==> config.mk <==
export PLATFORM = ihp-sg13g2
export DESIGN_NAME = gate_input_debouncer
export DESIGN_NICKNAME = d
export VERILOG_FILES = /design/src/rtl/gate_input_debouncer.sv
export SDC_FILE = /design/constraint.sdc
export NUM_CORES = 1
export LEC_CHECK = 0
export BUFFER_PORTS_ARGS = -buffer_cell sg13g2_buf_2
export CAP_MARGIN = 0
export CELL_PAD_IN_SITES_DETAIL_PLACEMENT = 0
export CELL_PAD_IN_SITES_GLOBAL_PLACEMENT = 2
export CORE_UTILIZATION = 39
export DETAILED_ROUTE_END_ITERATION = 10
export PLACE_DENSITY = 0.74
export SLEW_MARGIN = 20
export SYNTH_ARGS = -nofsm -noshare
export SYNTH_HDL_FRONTEND = slang
export SYNTH_SLANG_ARGS = --single-unit
==> constraint.sdc <==
create_clock -name clk -period 1.15 [get_ports clk]
set_input_delay 0.1725 -clock clk [delete_from_list [all_inputs] [get_ports clk]]
set_output_delay 0.1725 -clock clk [all_outputs]
set_load 0.05 [all_outputs]
==> src/rtl/gate_input_debouncer.sv <==
// Per-channel 2-flop synchroniser plus debounce FSM producing clean registered levels.
// Define DEBOUNCE_EDGE_EN to add registered rise_pulse/fall_pulse outputs.
module gate_input_debouncer #(
  parameter int N_CH            = 3,
  parameter int CNT_W           = 4,
  parameter int DEBOUNCE_CYCLES = 10
) (
  input  logic            clk,
  input  logic            rst_n,
  input  logic [N_CH-1:0] raw_in,
  output logic [N_CH-1:0] clean_out,
  output logic            busy
`ifdef DEBOUNCE_EDGE_EN
  ,
  output logic [N_CH-1:0] rise_pulse,
  output logic [N_CH-1:0] fall_pulse
`endif
);

  typedef enum logic {STABLE, PENDING} state_e;

  localparam logic [CNT_W-1:0] DB_CNT = CNT_W'(DEBOUNCE_CYCLES);

  logic [N_CH-1:0] pend_d;
  logic            busy_q;

  for (genvar g = 0; g < N_CH; g++) begin : g_ch
    state_e           state_q, state_d;
    logic             s1_q, s2_q;
    logic [CNT_W-1:0] cnt_q, cnt_d;
    logic             clean_q, clean_d;

    always_ff @(posedge clk or negedge rst_n) begin
      if (!rst_n) begin
        s1_q    <= 1'b0;
        s2_q    <= 1'b0;
        state_q <= STABLE;
        cnt_q   <= '0;
        clean_q <= 1'b0;
      end else begin
        s1_q    <= raw_in[g];
        s2_q    <= s1_q;
        state_q <= state_d;
        cnt_q   <= cnt_d;
        clean_q <= clean_d;
      end
    end

    always_comb begin
      state_d = state_q;
      cnt_d   = cnt_q;
      clean_d = clean_q;
      case (state_q)
        STABLE: begin
          if (s2_q != clean_q) begin
            // A single-cycle debounce accepts straight away without a PENDING visit.
            if (DEBOUNCE_CYCLES == 1) begin
              clean_d = s2_q;
            end else begin
              state_d = PENDING;
              cnt_d   = CNT_W'(1);
            end
          end
        end
        PENDING: begin
          if (s2_q == clean_q) begin
            state_d = STABLE;
            cnt_d   = '0;
          end else if (cnt_q == DB_CNT) begin
            clean_d = s2_q;
            cnt_d   = '0;
            state_d = STABLE;
          end else begin
            cnt_d = cnt_q + CNT_W'(1);
          end
        end
      endcase
    end

    assign pend_d[g]    = (state_d == PENDING);
    assign clean_out[g] = clean_q;

`ifdef DEBOUNCE_EDGE_EN
    logic rise_q, fall_q;

    // Pulses are registered from the same next-state as clean_q, so they align with it.
    always_ff @(posedge clk or negedge rst_n) begin
      if (!rst_n) begin
        rise_q <= 1'b0;
        fall_q <= 1'b0;
      end else begin
        rise_q <= clean_d & ~clean_q;
        fall_q <= ~clean_d & clean_q;
      end
    end

    assign rise_pulse[g] = rise_q;
    assign fall_pulse[g] = fall_q;
`endif
  end

  always_ff @(posedge clk or negedge rst_n) begin
    if (!rst_n) busy_q <= 1'b0;
    else        busy_q <= |pend_d;
  end

  assign busy = busy_q;

endmodule
==> Word level (Yosys, flattened, before mapping) <==
Cells that the tools add are included.
{ "classes": {"n_addsub": 3, "multipliers": 0, "n_div": 0, "order_cmp": 0, "n_eq_ne": 12, "shift": 0, "muxes": 24, "bitwise_logic": 6, "n_reduce_logical": 4} }
{ "ops": {"columns": ["cell", "n"], "rows": [
  ["2-to-1 mux 4 bit", 9],
  ["one-hot mux 4 bit (2 select lines)", 3],
  ["adder 4 x 1 -> 4 bit (second input constant)", 3],
  ["== test 4 bit (second input constant)", 3],
  ["2-to-1 mux 1 bit", 9],
  ["AND reduction 3 bit", 3],
  ["inequality test 2 bit (second input constant)", 3],
  ["inverter 1 bit", 6],
  ["one-hot mux 1 bit (2 select lines)", 3],
  ["== test 1 bit", 3],
  ["inequality test 1 bit", 3],
  ["OR reduction 3 bit", 1]
]} }
{ "word_totals": {"register_bits": 25, "latch_bits": 0, "ram_bits": 0, "romBits": 0, "inputBits": 5, "output_inout_bits": 4, "wordCells": 65, "n_memories": 0} }

==> Logic depth before layout (Yosys ltp) <==
Gate-level depths: netlist of run 1.
{ "depth": {"word_depth": 5, "depth_mapped": 4, "mapped_depth_nobuf": 4} }

==> Least setup slack after synthesis of run 1 <==
Ideal clock, no wire load.
{ "synth_path": {"path_kind": "register to register", "start": "reg g_ch[1].cnt_q[1]", "end": "reg busy_q (netlist: busy)", "setup_time_ps": 121, "arrival_time_ps": 693, "required_ps": 1029, "path_slack_ps": 336, "stages_incl_launch_ff": 5, "n_path_buf": 0, "period_less_slack_ps": 814, "path_cell_list": "dfrbpq_1 -> nor2b_1 -> and4_1 -> nor2b_1 -> or3_1"} }
{ "synth_between": {"elab_chain_len": 5} }
{ "synth_lines": {"columns": ["element", "line", "rtl"], "rows": [
  ["from (decl)", "30", "logic [CNT_W-1:0] cnt_q, cnt_d;"],
  ["from (signal assigned)", "44", "cnt_q <= cnt_d;"],
  ["== test 4 bit", "69", "end else if (cnt_q == DB_CNT) begin"],
  ["2-to-1 mux 1 bit", "69", null],
  ["2-to-1 mux 1 bit", "66", "if (s2_q == clean_q) begin"],
  ["one-hot mux 1 bit (2 select lines)", "53", "case (state_q)"],
  ["named net g_ch[1].state_d", "28", "state_e state_q, state_d;"],
  ["OR reduction 3 bit", "104", "else busy_q <= |pend_d;"],
  ["to (signal assigned)", "104", null],
  ["to (decl)", "25", "logic busy_q;"]
]} }
The timed path passes the listed nets, and every way through them passes these cells.
A chain may end at the register's enable or synchronous reset.

==> Worst setup path in the final report of run 1 <==
{ "layout_path": {"start": "reg g_ch[0].clean_q", "end": "reg g_ch[0].cnt_q[2]"} }
{ "layout_between": {"elab_chain_len": 3, "word_cells_on_any_way": 5, "classes_between": "eq/ne: 3; mux: 2"} }
{ "layout_lines": {"columns": ["element", "line", "rtl"], "rows": [
  ["from (decl)", "31", "logic clean_q, clean_d;"],
  ["from (signal assigned)", "45", "clean_q <= clean_d;"],
  ["== test 1 bit", "66", null],
  ["2-to-1 mux 4 bit", "66", null],
  ["one-hot mux 4 bit (2 select lines)", "53", null],
  ["to (signal assigned)", "44", null],
  ["to (decl)", "30", null]
]} }
Several ways; a longest one is shown, not always the timed one.

==> flow_metrics.py, run 1 <==
metrics = {
    "drt": {
        "detail_route.iter0.violations": 58,
        "wirelength_mm": 2.71,
        "drc": 0,
        "via_count": 780,
        "routed_via_density": 6.05,
        "dr.pass1.iters": 4,
        "metal2Wirelength_mm": 1.56,
        "routedWlPerCell_um": 21.0,
        "dr_wl_metal4_um": 28,
        "wl_metal3_mm": 1.13,
        "ant_nets": 0,
    },
    "clocking": {
        "clock_sinks": 25,
        "cts_resized": 0,
        "clk_latency_ns": 0.19,
        "cts-root-buf": "buf_4",
        "cts_setup_buffers": 0,
        "cts_buffers": 5,
        "path_clk_slew_ns": 0.05,
        "cts_hold_buf": 0,
        "cts_max_path_buffers": 2,
        "cts_tree": "built",
        "htreeDepth": 2,
    },
    "layout": {
        "final_core_util_pct": 45.3,
        "drive_gt1_share_pct": 11.6,
        "n_antenna_cell": 0,
        "area_growth_pct": 8.61,
        "nNetsFinal": 133,
    },
    "yosys": {
        "synth_common_cells": "dfrbpq_1, o21ai_1, nand2_1",
        "synth_area_leaders": "dfrbpq_1, o21ai_1, nand2_1",
        "yosys.area.top_type": "dfrbpq_1",
        "ys_warn_count": 1,
        "synth_top_cell_area_share_pct": 59.9,
        "synth_xor_area_share_pct": 2.84,
        "synth_compound_area_share_pct": 12.6,
        "synth_nets": 116,
        "netlist_area_um2": 2040,
        "ys_seq_area_share_pct": 59.9,
        "synth_ff_type": "dfrbpq_1",
        "synth_comb_area_leader": "simple AND/OR/NAND/NOR gates",
        "synth_seq_cells": 25,
        "yosysUniqueCellTypes": 24,
        "yosys.area_share.simple_pct": 19.3,
        "syn_avg_cell_area_um2": 18.4,
        "synthMuxAreaShare_pct": 2.75,
        "post-synth-top-count-cell": "dfrbpq_1",
        "synth_cells": 111,
    },
    "power": {
        "p_clk_share_pct": 20.8,
        "sequentialPowerShare_pct": 73.3,
        "p_sw_uw": 277,
        "vdd.ir_drop.worst_mv": 8.00,
        "p_per_area_nw_per_um2": 767,
        "netSwitchingFraction_pct": 16.3,
        "leakagePower_nw": 177,
        "p_int_mw": 1.43,
        "p_comb_share_pct": 5.9,
        "totalPowerFinal_mw": 1.70,
    },
    "worst_setup_path": {
        "cp_data_required_time_ns": 1.23,
        "crit_slowest_cell": "xor2_1",
        "worstReg2RegEnd": "g_ch[0].cnt_q[2]",
        "cp-start-kind": "flip-flop",
        "worstPathArrival_ns": 1.03,
        "critical-path-max-stage-delay_ns": 0.26,
        "critPathMaxFanout": 7,
        "cpMostUsedCell": "a21o_1",
        "end_kind": "flip-flop",
        "worstPathCellList": "xor2_1 -> and2_1 -> a21o_1 -> a21o_1",
        "reg2reg_slack_ns": 0.19,
        "crit_start": "g_ch[0].clean_q",
        "path_class": "reg2reg",
        "rr_startpoint": "g_ch[0].clean_q",
        "worst-r2r-cell-count": 4,
    },
    "sta": {
        "fin_crit_sh_pct": 83.0,
        "max_freq_mhz": 1050,
        "hold_violations": 0,
        "tns_ns": 0,
        "tightest_slew_ns": 0.271,
        "slew_headroom_pct": 89.2,
        "min_period_ns": 0.955,
        "drv_slew": 0,
        "rsz0062_at_grt": "false",
        "drv_fanout": 0,
        "clock_skew_ns": 0.00139,
        "final-setup-viol-count": 0,
    },
    "global_routing": {
        "grt-ovfl-total": 0,
        "track_usage_pct": 3.84,
        "grt_first_pass_wirelength_mm": 4.52,
        "antenna_found_initial": 0,
        "grt_pass1_vias": 778,
        "grt_start_max_net_pins": 9,
    },
    "placed_design": {
        "gp_congestion": 0.467,
        "portBuffers": 8,
        "hpwl_mm": 1.92,
    },
    "hold_path": {
        "min_path_type": "in2reg",
        "hold_end": "g_ch[1].s1_q",
        "whs_path_depth": 1,
        "min-delay-start": "raw_in[1]",
    },
    "die": {
        "row_count": 18,
        "die-area_um2": 11500,
        "die_y_um": 107,
        "initial_core_util_pct": 41.7,
        "io_pins": 9,
        "core_area_um2": 4900,
        "die_w_um": 107,
        "taps": 0,
    },
    "status": {
        "outcome": "finished, final reports clean",
    },
    "run": {
        "cap_viol_max_count": 0,
    },
}
[sequential cells by signal, summed over array words and instances (netlist names)]
register / cells
g_ch.cnt_q: 12
g_ch.clean_q: 3
g_ch.s1_q: 3
g_ch.s2_q: 3
g_ch.state_q: 3
busy: 1
[power by group through the flow]
stage	combinational (mW)	clock, mW	sequential [mW]
floorplan	0.0676	0	1.26
global placement	0.0996	0	1.26
detailed placement	0.0998	0	1.26
CTS	0.101	0.367	1.25
global route	0.115	0.404	1.25
finish	0.100	0.354	1.25
[worst max path at each step]
stage                                  end
after floorplan                       busy
after global placement    g_ch[0].cnt_q[2]
after detailed placement  g_ch[0].cnt_q[2]
after CTS                 g_ch[0].cnt_q[2]
after global routing      g_ch[0].cnt_q[2]
final                     g_ch[0].cnt_q[2]
[cell usage in the layout (no fill, tap or decap)]
master    count
a21o_1        3
a21oi_1       2
a221oi_1      1
a22oi_1       3
and2_1        3
and4_1        3
buf_1         5
buf_2         8
buf_4         5
dfrbpq_1     25
inv_1         9
mux2_1        2
mux2_2        1
nand2_1      12
nand2b_1      7
nand3_1       1
nand4_1       1
nor2_1        6
nor2b_1       5
nor2b_2       1
nor3_1        3
nor4_1        1
o21ai_1      17
or3_1         1
xnor2_1       2
xor2_1        2
[metrics by stage]
stage	setup slack (ns)	cells	hold slack (ns)	cell area [um2]
2_1_floorplan	0.336	111	0.184	2040
3_3_place_gp	0.219	121	0.185	2130
3_5_place_dp	0.226	121	0.185	2130
4_1_cts	0.188	129	0.0566	2220
5_1_grt	0.109	129	0.0393	2220
6_report	0.195	129	0.0635	2220
[kinds of logic after synthesis]
family,count (synthesis)
AOI/OAI and AO/OA,26
xor gates and xnor gates,4
buffers and inverters,9
DFF,25
muxes,3
and+or+nand+nor,44
[cell type report]
cell class,instances,area [um2]
Clock buffer,5,72.6
Clock inverter,3,16.3
Fill cell,290,2680
Inverter,6,32.7
Multi-Input combinational cell,77,766
Sequential cell,25,1220
Timing Repair Buffer,13,109
[worst max-delay path, delay by kind of cell, from the launching register on]
| family | cells | cell delay, ns |
|---|---|---|
| XOR/XNOR | 1 | 0.26 |
| AO/OA/AOI/OAI | 2 | 0.21 |
| AND/OR/NAND/NOR | 1 | 0.17 |
| flip-flops | 1 | 0.21 |
[per-layer routing]
layer	track usage, %	part of all wire, %
Metal2	9.80	57
Metal3	6.00	41
Metal5	0	0
Metal4	0	1.0
Power figures use the tool's default switching activity.
==> inputs of run 2 (changes only) <==
--- a/config.mk
+++ b/config.mk
@@ -5,13 +5,14 @@
 export SDC_FILE = /design/constraint.sdc
 export NUM_CORES = 1
 export LEC_CHECK = 0
+export ABC_AREA = 1
 export BUFFER_PORTS_ARGS = -buffer_cell sg13g2_buf_2
 export CAP_MARGIN = 0
 export CELL_PAD_IN_SITES_DETAIL_PLACEMENT = 0
 export CELL_PAD_IN_SITES_GLOBAL_PLACEMENT = 2
-export CORE_UTILIZATION = 39
+export CORE_UTILIZATION = 38
 export DETAILED_ROUTE_END_ITERATION = 10
-export PLACE_DENSITY = 0.74
+export PLACE_DENSITY = 0.75
 export SLEW_MARGIN = 20
 export SYNTH_ARGS = -nofsm -noshare
 export SYNTH_HDL_FRONTEND = slang
==> constraint.sdc (replaced) <==
create_clock -name clk -period 0.9 [get_ports clk]
set_input_delay 0.135 -clock clk [delete_from_list [all_inputs] [get_ports clk]]
set_output_delay 0.135 -clock clk [all_outputs]
set_load 0.05 [all_outputs]
==> run 2 against run 1 <==
- final cell count is 21% higher
- worst hold slack worse by 0.038 ns
- sequential power is 28% higher
- die area is 5.7% higher
- critical endpoint is now busy
- combinational power is 31% higher
- synthesized area is 5.8% higher
- setup slack worse by 0.057 ns
- first-iteration DRC count is 31% lower
==> flow_metrics.py, run 2 <==
metrics = {
    "sta": {
        "fin_crit_sh_pct": 84.7,
        "max_freq_mhz": 1310,
        "drv_slew": 0,
        "drv_fanout": 0,
        "slew_headroom_pct": 93.3,
        "rsz0062_at_grt": "false",
        "tns_ns": 0,
        "tightest_slew_ns": 0.168,
        "min_period_ns": 0.762,
        "clock_skew_ns": 0.00358,
        "hold_violations": 0,
        "final-setup-viol-count": 0,
        "fin_ws_ns": 0.138,
    },
    "yosys": {
        "synth_top_cell_area_share_pct": 56.6,
        "synth_nets": 144,
        "ys_warn_count": 1,
        "synth_ff_type": "dfrbpq_1",
        "synth_cells": 139,
        "synth_common_cells": "nand2_1, dfrbpq_1, inv_1",
        "netlist_area_um2": 2160,
        "syn_avg_cell_area_um2": 15.6,
        "synth_seq_cells": 25,
        "post-synth-top-count-cell": "nand2_1",
        "ys_seq_area_share_pct": 56.6,
        "yosysUniqueCellTypes": 18,
        "synth_area_leaders": "dfrbpq_1, nand2_1, nand3_1",
        "yosys.area.top_type": "dfrbpq_1",
    },
    "clocking": {
        "cts_tree": "built",
        "cts_resized": 0,
        "htreeDepth": 2,
        "cts-root-buf": "buf_4",
        "path_clk_slew_ns": 0.05,
        "clk_latency_ns": 0.19,
        "clock_sinks": 25,
        "cts_hold_buf": 0,
        "cts_buffers": 5,
        "cts_setup_buffers": 0,
        "cts_max_path_buffers": 2,
    },
    "power": {
        "p_per_area_nw_per_um2": 935,
        "netSwitchingFraction_pct": 16.3,
        "sequentialPowerShare_pct": 73.1,
        "vdd.ir_drop.worst_mv": 10.7,
        "p_int_mw": 1.83,
        "p_sw_uw": 356,
        "p_comb_share_pct": 6.0,
        "leakagePower_nw": 196,
        "p_clk_share_pct": 20.9,
    },
    "layout": {
        "drive_gt1_share_pct": 18.6,
        "layout_commonest_cell": "nand2_1",
        "layout.cells.non_filler": 156,
        "final-seq-area_um2": 1220,
        "regMostFlops": "g_ch.cnt_q",
        "largest_reg_flops": 12,
        "nNetsFinal": 160,
        "n_antenna_cell": 0,
        "area_growth_pct": 7.97,
        "n_fill_cell": 349,
        "mostFrequentLayoutCells": "nand2_1, dfrbpq_1, inv_1",
        "multi_input_area_um2": 789,
    },
    "die": {
        "die_w_um": 110,
        "taps": 0,
        "die-area_um2": 12200,
        "core_area_um2": 5380,
        "initial_core_util_pct": 40.2,
        "io_pins": 9,
        "row_count": 19,
        "die_y_um": 110,
    },
    "run": {
        "cap_viol_max_count": 0,
    },
    "worst_setup_path": {
        "end_kind": "flip-flop",
        "cp-start-kind": "flip-flop",
        "crit_slowest_cell": "dfrbpq_1",
        "cpMostUsedCell": "nand3_1",
        "path_class": "reg2reg",
        "critPathMaxFanout": 5,
        "critical-path-max-stage-delay_ns": 0.23,
        "cp_data_required_time_ns": 0.98,
        "worstPathArrival_ns": 0.84,
        "worstPathCellList": "inv_2 -> nor2_2 -> nand3_1 -> nand2_1 -> nand3_1",
    },
    "global_routing": {
        "track_usage_pct": 3.57,
        "grt_start_max_net_pins": 9,
        "grt_pass1_vias": 829,
        "grt-ovfl-total": 0,
        "antenna_found_initial": 0,
        "grt_first_pass_wirelength_mm": 4.70,
    },
    "placed_design": {
        "gp_congestion": 0.463,
        "portBuffers": 8,
        "hpwl_mm": 2.18,
        "post-place-ws_ns": 0.123,
        "place_inst": 148,
    },
    "drt": {
        "ant_nets": 0,
        "wirelength_mm": 2.74,
        "dr.pass1.iters": 4,
        "routedWlPerCell_um": 17.6,
        "via_count": 804,
        "detail_route.iter0.violations": 40,
        "drc": 0,
        "routed_via_density": 5.15,
    },
    "hold_path": {
        "min_path_type": "in2reg",
    },
    "status": {
        "outcome": "finished, final reports clean",
    },
}
-- run 2: per-stage QoR --
stage | hold slack [ns] | util (%) | total power, mW | area (um2)
after floorplan | 0.167 | - | 1.70 | 2160
after global placement | 0.184 | 41.8 | 1.75 | 2250
after detailed placement | 0.186 | 41.8 | 1.75 | 2250
after CTS | 0.0194 | 43.4 | 2.20 | 2340
after global routing | 0.00637 | 43.4 | 2.26 | 2340
final | 0.0259 | 43.4 | 2.18 | 2340
-- run 2: worst max-delay path, delay by kind of cell (launching register included) --
family | cells | cell delay (ns)
simple gates | 4 | 0.37
flops | 1 | 0.23
buf+inv | 1 | 0.04
-- run 2: kinds of logic (layout without fill, tap and decap cells) --
group	count (synthesis)	in the layout	share of synthesized area [%]
AOI/OAI and AO/OA	9	9	4.03
xor gates and xnor gates	6	6	4.03
buffers and inverters	24	41	6.88
DFF	25	25	56.6
and+or+nand+nor	75	75	28.4
-- run 2: power groups by stage --
| stage | Clock, mW | Combinational, mW | Sequential (mW) |
|---|---|---|---|
| floorplan | 0 | 0.0867 | 1.61 |
| global placement | 0 | 0.132 | 1.62 |
| detailed placement | 0 | 0.134 | 1.62 |
| CTS | 0.470 | 0.133 | 1.60 |
| global route | 0.510 | 0.150 | 1.60 |
| finish | 0.457 | 0.131 | 1.60 |
-- run 2: layout make-up --
type	instances	area share (%)
Inverter	21	5.44
Clock buffer	5	3.11
Timing Repair Buffer	12	4.51
Sequential cell	25	52.4
Multi-Input combinational cell	90	33.8
Clock inverter	3	0.699
-- run 2: path summary, 6_finish.rpt --
check / start / end / slack [ns] / cells past startpoint
max in group asynchronous: rst_n / g_ch[0].cnt_q[3] / 0.53 / 2
hold reg to reg: g_ch[1].s1_q / g_ch[1].s2_q / 0.20 / 0
setup reg to reg: g_ch[0].cnt_q[1] / busy / 0.14 / 5
hold / removal: raw_in[0] / g_ch[0].s1_q / 0.03 / 1
min in group asynchronous: rst_n / g_ch[2].cnt_q[0] / 0.16 / 1
setup / recovery: g_ch[0].cnt_q[1] / busy / 0.14 / 5
-- run 2: per-layer routing --
| metal | routed length, um | vias up | track usage, % |
|---|---|---|---|
| Metal2 | 1570 | 330 | 9.30 |
| Metal4 | 0 | 0 | 0 |
| Metal5 | 0 | - | 0 |
| Metal1 | - | 474 | - |
| Metal3 | 1170 | 0 | 5.48 |
==> inputs of run 3 (changes only) <==
==> constraint.sdc (replaced) <==
create_clock -name clk -period 0.8 [get_ports clk]
set_input_delay 0.12 -clock clk [delete_from_list [all_inputs] [get_ports clk]]
set_output_delay 0.12 -clock clk [all_outputs]
set_load 0.05 [all_outputs]
==> run 3 against run 2 <==
- wire length up 5.0%
- fmax rose by 3.7%
- sequential power increased by 12%
- final area is 4.4% higher
- first-iteration DRC count decreased by 23%
- die area unchanged
- critical endpoint unchanged
- largest power group unchanged
- highest routed layer is now Metal4
==> flow_metrics.py, run 3 (synthesis gave the netlist of run 2 again) <==
metrics = {
    "sta": {
        "clock_skew_ns": 0.00489,
        "slew_headroom_pct": 93.3,
        "tightest_slew_ns": 0.168,
        "drv_slew": 0,
        "drv_fanout": 0,
        "fin_crit_sh_pct": 91.8,
        "min_period_ns": 0.735,
        "final-setup-viol-count": 0,
        "max_freq_mhz": 1360,
        "hold_violations": 0,
    },
    "placed_design": {
        "hpwl_mm": 2.17,
        "placed_cell_area_um2": 2260,
        "place_inst": 150,
        "gp_congestion": 0.464,
        "portBuffers": 8,
    },
    "worst_setup_path": {
        "worstPathArrival_ns": 0.80,
        "cp-start-kind": "flip-flop",
        "crit_slowest_cell": "dfrbpq_1",
        "cpMostUsedCell": "nand3_1",
        "reg2reg_slack_ns": 0.07,
        "worstReg2RegEnd": "busy",
        "end_kind": "flip-flop",
        "worstPathCellList": "nor2_2 -> nand3_1 -> buf_4 -> nand2_2 -> nand3_1",
        "worst-r2r-cell-count": 5,
        "critPathMaxFanout": 6,
        "critical-path-max-stage-delay_ns": 0.24,
        "cp_data_required_time_ns": 0.87,
        "rr_startpoint": "g_ch[1].cnt_q[0]",
        "path_class": "reg2reg",
    },
    "layout": {
        "nNetsFinal": 167,
        "layout_commonest_cell": "nand2_1",
        "largest_reg_flops": 12,
        "n_antenna_cell": 0,
        "regMostFlops": "g_ch.cnt_q",
        "mostFrequentLayoutCells": "nand2_1, dfrbpq_1, inv_1",
        "drive_gt1_share_pct": 23.3,
        "layout.cells.non_filler": 163,
        "area_growth_pct": 12.7,
        "design_area_um2": 2440,
    },
    "die": {
        "die_w_um": 110,
        "row_count": 19,
        "die_y_um": 110,
        "initial_core_util_pct": 40.2,
        "io_pins": 9,
        "taps": 0,
        "core_area_um2": 5380,
        "die-area_um2": 12200,
    },
    "global_routing": {
        "grt_start_max_net_pins": 9,
        "antenna_found_initial": 0,
        "grt-ovfl-total": 0,
        "grt_first_pass_wirelength_mm": 4.79,
        "grt_pass1_vias": 854,
        "track_usage_pct": 3.68,
    },
    "clocking": {
        "cts_buffers": 5,
        "cts_tree": "built",
        "cts_max_path_buffers": 2,
        "path_clk_slew_ns": 0.05,
        "clk_latency_ns": 0.19,
        "clock_sinks": 25,
        "cts-root-buf": "buf_4",
        "htreeDepth": 2,
    },
    "drt": {
        "dr.pass1.iters": 4,
        "wirelength_mm": 2.88,
        "ant_nets": 0,
        "via_count": 867,
        "routed_via_density": 5.32,
        "detail_route.iter0.violations": 31,
        "routedWlPerCell_um": 17.6,
        "drc": 0,
    },
    "hold_path": {
        "min_path_type": "in2async",
    },
    "power": {
        "sequentialPowerShare_pct": 72.6,
        "p_sw_uw": 407,
        "p_comb_share_pct": 6.6,
        "p_per_area_nw_per_um2": 1020,
        "leakagePower_nw": 194,
        "totalPowerFinal_mw": 2.48,
        "p_int_mw": 2.07,
        "netSwitchingFraction_pct": 16.4,
        "p_clk_share_pct": 20.8,
        "vdd.ir_drop.worst_mv": 7.10,
    },
    "run": {
        "cap_viol_max_count": 0,
    },
    "status": {
        "outcome": "finished, final reports clean",
    },
}
run 3: layer usage:
layer   wire, um  part of all wire (%)  GRT usage, %
Metal5         0                     0             0
Metal4        22                  0.77             0
Metal3      1300                    45          6.04
Metal2      1560                    54          9.07
run 3: worst max-delay path by stage:
| stage | startpoint | end | slack (ns) | depth (start not counted) |
|---|---|---|---|---|
| 2_1_floorplan | g_ch[1].cnt_q[1] | busy | 0.12 | 5 |
| 3_3_place_gp | g_ch[1].cnt_q[1] | busy | 0.02 | 5 |
| 3_5_place_dp | g_ch[1].cnt_q[1] | busy | 0.02 | 5 |
| 4_1_cts | g_ch[1].cnt_q[1] | busy | 0.009 | 5 |
| 5_1_grt | g_ch[0].cnt_q[0] | g_ch[0].clean_q | -0.02 | 4 |
| 6_report | g_ch[1].cnt_q[0] | busy | 0.07 | 5 |
run 3: final cells by class:
type / instances / area, um2
Inverter: 21 / 129
Timing Repair Buffer: 19 / 194
Clock buffer: 5 / 72.6
Clock inverter: 3 / 16.3
Multi-Input combinational cell: 90 / 793
Sequential cell: 25 / 1230
Fill cell: 334 / 2940
run 3: power by group through the flow:
stage / Sequential (mW) / Combinational, mW / Clock, mW
final: 1.80 / 0.164 / 0.515
after detailed placement: 1.81 / 0.155 / 0
after floorplan: 1.81 / 0.0975 / 0
after CTS: 1.79 / 0.158 / 0.539
after global routing: 1.80 / 0.187 / 0.584
after global placement: 1.82 / 0.152 / 0
run 3: timing repair:
item	4_1_cts	5_1_grt
hold endpoints to repair	1	2
hold buffers	1	2
setup endpoints to repair	0	6
resized for setup	0	7
setup buffers	0	2
run 3: worst max-delay path: cells and delay by family, from the launching register on:
family | cells | cell delay, ns
simple gates | 4 | 0.27
flops | 1 | 0.24
buf+inv | 1 | 0.10
run 3: metrics by stage:
step / setup WS (ns) / TNS, ns / utilization, % / hold slack (ns)
floorplan: 0.122 / 0 / - / 0.152
global placement: 0.0177 / 0 / 42.0 / 0.184
detailed placement: 0.0236 / 0 / 42.0 / 0.184
CTS: 0.00902 / 0 / 44.0 / 0.00681
global route: -0.0230 / -0.0230 / 45.3 / 0.144
finish: 0.0652 / 0 / 45.3 / 0.140
